==> src/rtl/adder_subtractor.sv <==
// WIDTH-bit two's-complement adder/subtractor built from a ripple chain of full adders.
// Results and status flags are registered with one cycle of latency.
module adder_subtractor #(
    parameter int WIDTH = 4
) (
    input  logic             clk,
    input  logic             rst,
    input  logic             in_valid,
    input  logic [WIDTH-1:0] a,
    input  logic [WIDTH-1:0] b,
    input  logic             cin,
    output logic             out_valid,
    output logic [WIDTH-1:0] sum,
    output logic             cout,
    output logic             ovf,
    output logic             zero
);

    logic [WIDTH-1:0] bx;
    logic [WIDTH-1:0] s;
    logic [WIDTH:0]   c;

    // cin both inverts b and supplies the +1 of the two's-complement negate
    assign bx   = b ^ {WIDTH{cin}};
    assign c[0] = cin;

    for (genvar i = 0; i < WIDTH; i++) begin : g_fa
        assign s[i]   = a[i] ^ bx[i] ^ c[i];
        assign c[i+1] = (a[i] & bx[i]) | (a[i] & c[i]) | (bx[i] & c[i]);
    end

    always_ff @(posedge clk) begin
        if (rst) begin
            out_valid <= 1'b0;
            sum       <= '0;
            cout      <= 1'b0;
            ovf       <= 1'b0;
            zero      <= 1'b0;
        end else begin
            out_valid <= in_valid;
            if (in_valid) begin
                sum  <= s;
                cout <= c[WIDTH];
                ovf  <= c[WIDTH] ^ c[WIDTH-1];
                zero <= ~|s;
            end
        end
    end

endmodule

==> config.mk <==
export PLATFORM = ihp-sg13g2
export DESIGN_NAME = adder_subtractor
export DESIGN_NICKNAME = d
export VERILOG_FILES = /design/src/rtl/adder_subtractor.sv
export SDC_FILE = /design/constraint.sdc
export NUM_CORES = 1
export LEC_CHECK = 0
export ABC_AREA = 0
export BUFFER_PORTS_ARGS = -buffer_cell sg13g2_buf_2
export CAP_MARGIN = 20
export CORE_AREA = 35 35 98 101
export CTS_BUF_LIST = sg13g2_buf_16
export CTS_CLUSTER_SIZE = 4
export DETAILED_ROUTE_END_ITERATION = 7
export DIE_AREA = 0 0 133 136
export PLACE_DENSITY = 0.65
export SLEW_MARGIN = 20
export SYNTH_ARGS = -nofsm -noshare
export SYNTH_HDL_FRONTEND = slang
export SYNTH_SLANG_ARGS = --single-unit
export TNS_END_PERCENT = 100
==> constraint.sdc <==
create_clock -name clk -period 2 [get_ports clk]
set_input_delay 0.1 -clock clk [delete_from_list [all_inputs] [get_ports clk]]
set_output_delay 0.1 -clock clk [all_outputs]
set_load 0.01 [all_outputs]
==> results by group, run 1 <==
Detailed routing
  • WL/cell: 21.9 µm
  • WL Metal2: approximately 1.4 mm
  • DRC viols: 0
  • First-pass detailed-route iteration total: 4
  • Avg Vias per Cell: about 5.5
  • Initial DRC count: 35
  • Metal3 wire length: about 1.3 mm
  • Routed Antenna Nets: 0
  • Final WL: approximately 2.7 mm
  • WL Metal4: 12 µm
  • Vias: about 680

Final layout
  • Share of layout cells above drive strength 1: around 23%
  • Final Util: between 40% and 50%
  • NumNets Final: 137
  • Area Growth Syn to Fin: 19.0%
  • ANT cells: 0

Setup path
  • Req. time, crit path: about 2.0 ns
  • Crit path max-delay family: compound AO/OA/AOI/OAI gates
  • Worst path slowest cell: a221oi_1
  • Startpoint types: input pin
  • Critical path capture point type: flop
  • Critical path cell sequence: buf_2, buf_1, a21o_1, o21ai_1, a221oi_1, a21o_1, a21oi_1, a221oi_1
  • Critical path fanouts, max: 8
  • Number of buffers and inverters on the critical path: 2
  • CP Class: input pin to flop
  • CP peak stage delay: about 0.2 ns
  • CP Data Arrival Time: about 1.1 ns

CTS
  • Hold-fix buffers, CTS: 0
  • Num CTS Buffers: 3
  • Htree depth: 1
  • Worst skew pair latency: 0.12 ns
  • CTS resizes: 0
  • CTS tree: built
  • Clock Tree Root: buf_16
  • Clk slew on worst S/H paths: roughly 0.020 ns
  • CTS Buffer Depth: 2
  • Clk sinks: 8
  • Setup bufs post-CTS: 0

Logic synthesis
  • Distinct cells, synth: 29
  • Dominant cell type by area after synthesis: dfrbpq_1
  • Commonest cells post-synth: 10 x o21ai_1, 9 x a21oi_1, 9 x nor2_1
  • Post-Synthesis Cells: 94
  • Top FF cell, synth: dfrbpq_1
  • Post-synth top area share: roughly 29%
  • YS warnings: 1
  • Syn_area_per_cell: between 10 and 15 µm²
  • #FFs+latches synth: 8
  • Synth Cell Area: 1340 µm²
  • Largest cells by area after synthesis: dfrbpq_1 29%, buf_8 7.1%, o21ai_1 6.8%, a21oi_1 6.1%, xnor2_1 5.4%
  • Most frequent cell after synthesis: o21ai_1
  • Sequential area share after synthesis: around 29%

Timing
  • Post-route setup TNS: 0 ns
  • Final Skew: 0 ns
  • Worst Tran Pin Value: 0.191 ns
  • Final period utilization: 56.2%
  • Final Slew Violations: 0
  • Tmin final: ~1.1 ns
  • Unrepaired setup endpoints after global routing: no
  • Slew margin rel.: around 92%
  • Maximum clock frequency: about 900 MHz
  • Final setup fails: 0
  • Hold Vio Cnt, Final: 0
  • Max-fanout violation count: 0

GRT
  • Global route total overflow: 0
  • GRT Total Usage: between 2 and 2.5%
  • Via count of the first global-routing pass: 713
  • Maximum number of pins on one net before global-route repair: 9
  • Initial antenna violation count: 0
  • First-pass GRT wire length: about 4.2 mm

Die
  • Row count: 16
  • Die X: between 100 and 150 µm
  • Core Region: 3800 µm²
  • Die area: about 18,000 µm²
  • I/O pin count: 20
  • # Taps: 0
  • Initial Util: 35.2%
  • Die height: 136 µm

Run
  • # Max-Cap Violations: 0

Placement
  • Post-DP HPWL: approximately 2.3 mm
  • Port Buffers: 19
  • Routability Congestion: approximately 0.50

Status
  • Status: complete, no violations

Pwr
  • Leak Pwr: between 0.1 and 0.15 µW
  • Power per Cell Area: between 300 and 400 nW/µm²
  • Peak supply drop: about 560 µV

Worst hold path
  • HP Class: input pin to flop
## layout by cell type, fill, tap and decap left out, drive strengths merged
cell	synthesis	layout
buf	6	28
o21ai	10	10
nor2	9	9
a21oi	9	9
dfrbpq	8	8
tiehi	1	8
nand2	7	7
inv	7	7
nand2b	6	6
xnor2	5	5
xor2	5	5
a21o	4	4
nor3	3	3
nand3	3	3
a221oi	2	2
and2	2	2
nor2b	2	2
nand3b	1	1
nor4	1	1
or3	1	1
or2	1	1
mux2	1	1
## path summary, 6_finish.rpt
kind / startpoint / to / slack [ns] / cells past startpoint
worst min register to register: zero / zero / 0.29 / 2
worst max register to register: sum[1] / sum[1] / 1.51 / 3
worst max-delay path: a[1] / cout / 0.88 / 8
worst min-delay path: rst / sum[1] / 0.13 / 2
## metal layers
metal	vias up	part of all wire (%)	track usage, %
Metal4	0	0.45	0
Metal2	300	53	4.97
Metal5	-	0	0
Metal3	8	47	3.52
Metal1	368	-	-
## through the flow
stage,area (µm²),hold slack (ns),std cells,total power (µW),setup slack [ns]
after floorplan,1390,0.156,101,312,1.04
after global placement,1460,0.255,120,333,0.797
after detailed placement,1460,0.258,120,334,0.737
after CTS,1590,0.132,123,611,0.862
after global routing,1590,0.145,123,628,0.766
final,1590,0.134,123,606,0.875
## registers in the layout (all words and copies together) (netlist names)
name,count
sum,4
zero,1
out_valid,1
cout,1
ovf,1
## power by group
group	internal [µW]	switching (µW)
Combinational	44.9	51.9
Clock	218	56.4
Sequential	232	3.59
## layout make-up
cell class	count	area (µm²)
Fill cell	247	2210
Multi-Input combinational cell	72	744
Sequential cell	8	392
Timing Repair Buffer	25	216
Clock buffer	3	136
Tie cell	8	58.1
Inverter	7	45.4
## cells by family (layout without fill, tap and decap cells)
family | count (synthesis) | after routing | synth area share, %
flops | 8 | 8 | 29.3
xor+xnor | 10 | 10 | 10.9
compound gates | 25 | 25 | 19.0
mux | 1 | 1 | 1.36
other cells | 1 | 8 | 0.543
buf+inv | 13 | 35 | 14.5
simple gates | 36 | 36 | 24.4
Note: power is estimated with default switching activity, not from simulation.
==> inputs of run 2 (changes only) <==
- PLACE_DENSITY: 0.65 -> 0.67
- clock period: 2 -> 0.9 ns (I/O delays scaled with it)
==> run 2 against run 1 <==
  * Clock skew unchanged
  * Critical path depth decreased by 1
  * Final area increased by 17%
  * First-iteration DRC count increased by 100%
  * Utilization increased by 7.1 points
  * Power increased by 130%
  * Routed wire length increased by 8.8%
  * Final cell count increased by 18%
  * Register-to-register slack got worse by 1.1 ns
  * Via count increased by 13%
  * Sequential cell count unchanged
  * Critical path type unchanged
  * Largest cell class unchanged
==> results by group, run 2 (synthesized netlist as in run 1, its figures left out) <==
Pwr
  • Sequential share of power: between 30% and 40%
  • Clk pwr share: a little over two fifths
  • Sw power: roughly 260 µW
  • Leak Pwr: approximately 0.13 µW
  • Switch share: between 10% and 20%
  • Power per Cell Area: 751 nW/µm²
  • Logic pwr share: around 19%
  • Cell Int Power: ~1100 µW
  • Peak supply drop: about 3900 µV

Timing
  • Tmin final: 0.893 ns
  • Final period utilization: about 100%
  • Final Slew Violations: 0
  • Final setup fails: 0
  • Unrepaired setup endpoints after global routing: yes
  • Slew margin rel.: between 90% and 100%
  • Final Skew: 0 ns
  • Setup ws final: just over 0.007 ns
  • Max-fanout violation count: 0
  • Maximum clock frequency: between 1000 and 1500 MHz
  • Hold Vio Cnt, Final: 0
  • Worst Tran Pin Value: ~0.19 ns

Detailed routing
  • WL/cell: between 20 and 25 µm
  • First-pass detailed-route iteration total: 4
  • Vias: 766
  • Initial DRC count: 71
  • Avg Vias per Cell: roughly 5.3
  • Final WL: between 2 and 3 mm
  • DRC viols: 0
  • Routed Antenna Nets: 0

Die
  • # Taps: 0
  • Row count: 16
  • Die area: ~18,000 µm²
  • Core Region: 3800 µm²
  • Die X: 133 µm
  • Die height: 136 µm
  • Initial Util: 35.2%
  • I/O pin count: 20

GRT
  • First-pass GRT wire length: 4.67 mm
  • GRT Total Usage: ~2.3%
  • Metal2 GRT Util: around 5.6%
  • Global route total overflow: 0
  • Metal3 Use GR: 3.65%
  • Initial antenna violation count: 0
  • Maximum number of pins on one net before global-route repair: 9
  • Via count of the first global-routing pass: between 700 and 800
  • Most used routing layer: Metal2
  • GR Metal4 Demand/Resource: 0%

Final layout
  • Share of layout cells above drive strength 1: roughly 23%
  • Biggest register: sum
  • Design area: ~1900 µm²
  • Commonest non-fill, non-tap cell in the layout: buf_1
  • Area Growth Syn to Fin: 39.1%
  • Commonest non-fill, non-tap cells in the layout: 26 x buf_1, 16 x buf_2, 10 x o21ai_1
  • Final cell count without fillers: 145
  • NumNets Final: between 150 and 200
  • ANT cells: 0
  • Max reg flops: 4

Worst hold path
  • HP Class: input pin to flop
  • Hold path endpoint: sum[1]
  • Hold_sp: rst
  • Worst hold path depth: 2

Setup path
  • Req. time, crit path: between 0.8 and 0.9 ns
  • R2R Path Start: sum[1]
  • CP Data Arrival Time: about 0.88 ns
  • Reg-to-Reg End: sum[1]
  • R2R setup slack: around 0.41 ns
  • Critical path capture point type: flop
  • Critical path fanouts, max: 5
  • CP Class: input pin to flop
  • Startpoint types: input pin
  • Worst R2R Path Depth: 3

Placement
  • Port Buffers: 19
  • Dpl cells: ~140
  • Routability Congestion: 0.491
  • Pre-CTS WS: -0.148 ns
  • Placed cell area: around 1600 µm²
  • Post-DP HPWL: between 2 and 2.5 mm

CTS
  • Hold-fix buffers, CTS: 0
  • Worst skew pair latency: about 0.12 ns
  • CTS Buffer Depth: 2
  • Num CTS Buffers: 3
  • Clk sinks: 8
  • Clock Tree Root: buf_16
  • CTS tree: built
  • Clk slew on worst S/H paths: roughly 0.020 ns
  • Htree depth: 1

Run
  • # Max-Cap Violations: 0

Status
  • Status: complete, no violations
[run 2: cell count changes in the layout (fill, tap and decap cells not counted)]
cell     delta
a21oi_1     -1
buf_16      +1
buf_1      +20
nor3_2      +2
buf_2       -3
a21oi_2     +1
nor3_1      -2
buf_8       +3
buf_4       +1
[run 2: layer usage]
layer / wire [µm] / vias up
Metal1: - / 414
Metal2: 1580 / 332
Metal3: 1280 / 20
Metal4: 68 / 0
Metal5: 0 / -
[run 2: repair_timing]
action                                  in CTS  in global routing
setup buffers                                3                  3
gates resized for setup                      3                  8
pin swaps                                    8                 14
endpoints found under the setup margin       2                  5
[run 2: worst max-delay path by stage]
| stage | cells past startpoint | slack, ns | endpoint | from |
|---|---|---|---|---|
| 3_3_place_gp | 8 | -0.11 | cout | b[0] |
| 4_1_cts | 8 | 0.01 | cout | a[1] |
| 6_report | 7 | 0.007 | zero | b[0] |
| 2_1_floorplan | 7 | 0.008 | cout | b[1] |
| 5_1_grt | 7 | -0.10 | zero | b[0] |
| 3_5_place_dp | 7 | -0.15 | zero | b[0] |
[run 2: final cells by class]
cell class                 instances  area [µm²]
multi-input combinational         72         764
clock buffer                       3         136
tie                                8        58.1
sequential                         8         392
inverter                           7        45.4
fill                             236        1940
timing repair buffer              47         464
[run 2: power groups by stage]
stage | clock network [µW] | registers (µW) | logic (µW)
2_1_floorplan | 0 | 531 | 164
3_3_place_gp | 0 | 525 | 237
3_5_place_dp | 0 | 526 | 241
4_1_cts | 614 | 523 | 252
5_1_grt | 628 | 525 | 298
6_report | 604 | 522 | 269
[run 2: through the flow]
step	power (µW)	setup TNS, ns	hold WS [ns]	util (%)
6_report	1400	0	0.0802	48.9
5_1_grt	1450	-0.233	0.0817	48.9
4_1_cts	1390	0	0.0782	46.5
3_5_place_dp	767	-0.583	0.204	41.6
3_3_place_gp	762	-0.442	0.199	41.6
2_1_floorplan	694	0	0.101	-
[run 2: critical path, stage by stage]
cell and delay [ns]:
buf_16 0.06, nor2b_2 0.08, a21o_1 0.10, a221oi_1 0.21, xnor2_1 0.13, or3_1 0.16, o21ai_1 0.09
==> inputs of run 3 (changes only) <==
==> constraint.sdc (replaced) <==
create_clock -name clk -period 0.9 [get_ports clk]
set_input_delay 0.18 -clock clk [delete_from_list [all_inputs] [get_ports clk]]
set_output_delay 0.18 -clock clk [all_outputs]
set_load 0.01 [all_outputs]
==> run 3 against run 2 <==
  * The flow now finishes with violations (setup timing)
  * Worst setup slack worse by 0.12 ns
  * Sequential cell count unchanged
  * Combinational power up 7.8%
  * Sequential share of layout area down 1.0 points
  * Power up 1.7%
==> results by group, run 3 (synthesized netlist as in run 1, its figures left out) <==
Final layout
  • FILL cells: between 200 and 250
  • Reg area: approximately 390 µm²
  • Final cell count without fillers: around 150
  • Commonest non-fill, non-tap cells in the layout: 24 x buf_1, 19 x buf_2, 10 x o21ai_1
  • NumNets Final: approximately 160
  • Max reg flops: 4
  • Final Util: 51.3%
  • Design area: 1950 µm²
  • Biggest register: sum
  • Multi-input logic area: between 700 and 800 µm²
  • Share of layout cells above drive strength 1: between 20% and 30%
  • Commonest non-fill, non-tap cell in the layout: buf_1
  • Area Growth Syn to Fin: 46.0%
  • ANT cells: 0

GRT
  • Maximum number of pins on one net before global-route repair: 9
  • GRT Total Usage: around 2.3%
  • Initial antenna violation count: 0
  • First-pass GRT wire length: 4.66 mm
  • Via count of the first global-routing pass: around 760
  • Global route total overflow: 0

CTS
  • Clk slew on worst S/H paths: ~0.02 ns
  • CTS tree: built
  • Worst skew pair latency: approximately 0.12 ns
  • Hold-fix buffers, CTS: 0
  • Htree depth: 1
  • Clock Tree Root: buf_16
  • CTS Buffer Depth: 2
  • Num CTS Buffers: 3
  • Clk sinks: 8

Timing
  • Max-fanout violation count: 0
  • Worst Tran Pin Value: roughly 0.2 ns
  • Final Slew Violations: 0
  • Final period utilization: 113%
  • Unrepaired setup endpoints after global routing: yes
  • Maximum clock frequency: 987 MHz
  • Slew margin rel.: 92.1%
  • Final Skew: 0 ns
  • Tmin final: just over 1 ns
  • Hold Vio Cnt, Final: 0
  • Setup ws final: -0.113 ns
  • Final setup fails: 5

Detailed routing
  • DRC viols: 0
  • Vias: between 700 and 800
  • Final WL: 2.96 mm
  • Initial DRC count: a little under 50
  • First-pass detailed-route iteration total: 4
  • Avg Vias per Cell: 5.11
  • Routed Antenna Nets: 0
  • WL/cell: around 20 µm

Setup path
  • R2R setup slack: around 0.40 ns
  • Critical path capture point type: flop
  • Critical path cell sequence: buf_16, nor2b_2, buf_2, o21ai_1, o21ai_1, a21o_2, or2_1, a221oi_1
  • R2R Path Start: sum[1]
  • Worst R2R Path Depth: 3
  • Reg-to-Reg End: sum[1]
  • CP Class: input pin to flop
  • Worst path slowest cell: a21o_2
  • Critical path fanouts, max: 7
  • CP Data Arrival Time: 0.99 ns
  • Crit path top cell by count: o21ai_1
  • Req. time, crit path: between 0.8 and 0.9 ns
  • Startpoint types: input pin
  • CP peak stage delay: between 0.15 and 0.2 ns

Die
  • # Taps: 0
  • Row count: 16
  • Initial Util: roughly a third
  • Die X: around 130 µm
  • Core Region: around 3800 µm²
  • Die height: 136 µm
  • I/O pin count: 20
  • Die area: 18,100 µm²

Placement
  • Routability Congestion: 0.491
  • Placed cell area: 1620 µm²
  • Dpl cells: 139
  • Post-DP HPWL: 2.32 mm
  • Port Buffers: 19

Run
  • # Max-Cap Violations: 0

Worst hold path
  • Hold_sp: rst
  • HP Class: input pin to flop
  • Worst hold path depth: 2
  • Hold path endpoint: sum[1]

Status
  • Status: finished, violations left
  • Violated checks: setup timing

Pwr
  • Peak supply drop: 4910 µV
  • Leak Pwr: approximately 0.13 µW
  • Power per Cell Area: approximately 730 nW/µm²
[run 3: cell types whose count changed in the layout (fill, tap and decap cells not counted), sizes merged]
cell	delta
buf	+3
[run 3: power breakdown]
part           internal [µW]  total [µW]  switching, µW
Sequential               515         522           7.11
Clock                    484         608            124
Combinational            157         290            133
[run 3: cell type report]
| type | instances | share of cell area (%) |
|---|---|---|
| timing repair buffer | 50 | 28.0 |
| sequential | 8 | 20.1 |
| clock buffer | 3 | 6.97 |
| inverter | 7 | 2.32 |
| multi-input combinational | 72 | 39.7 |
| tie | 8 | 2.97 |
[run 3: critical path, delay by kind of cell]
family                 cells  cell delay, ns
AOI/OAI and AO/OA          4            0.47
and+or+nand+nor            2            0.20
buffers and inverters      2            0.14
[run 3: worst max-delay path by stage]
stage          from  endpoint  slack [ns]  cells past startpoint
6_report       b[0]      cout       -0.11                      8
3_3_place_gp   b[0]      cout       -0.25                      7
2_1_floorplan  b[1]      cout       -0.12                      7
3_5_place_dp   b[1]      cout       -0.30                      8
4_1_cts        b[0]      zero       -0.13                      7
5_1_grt        b[0]    sum[3]       -0.18                      9
[run 3: repair_timing]
action                                 in CTS  in global routing
pin swaps                                  17                 10
setup buffers                               6                  0
gates cloned                                0                  0
resized for setup                          17                  3
setup endpoints to repair                   6                  6
endpoints found under the hold margin       0                  0
[run 3: through the flow]
step | power [µW] | TNS, ns | hold slack [ns] | worst slack, ns
global route | 1470 | -0.828 | 0.224 | -0.179
CTS | 1420 | -0.454 | 0.215 | -0.128
finish | 1420 | -0.447 | 0.218 | -0.113
floorplan | 704 | -0.357 | 0.235 | -0.120
detailed placement | 770 | -1.43 | 0.297 | -0.299
global placement | 767 | -1.23 | 0.289 | -0.255
[run 3: per-layer routing]
| metal | up-vias | global-route usage (%) | routed length [µm] |
|---|---|---|---|
| Metal5 | - | 0 | 0 |
| Metal4 | 0 | 0 | 57 |
| Metal3 | 15 | 3.69 | 1310 |
| Metal2 | 320 | 5.70 | 1600 |
| Metal1 | 421 | - | - |
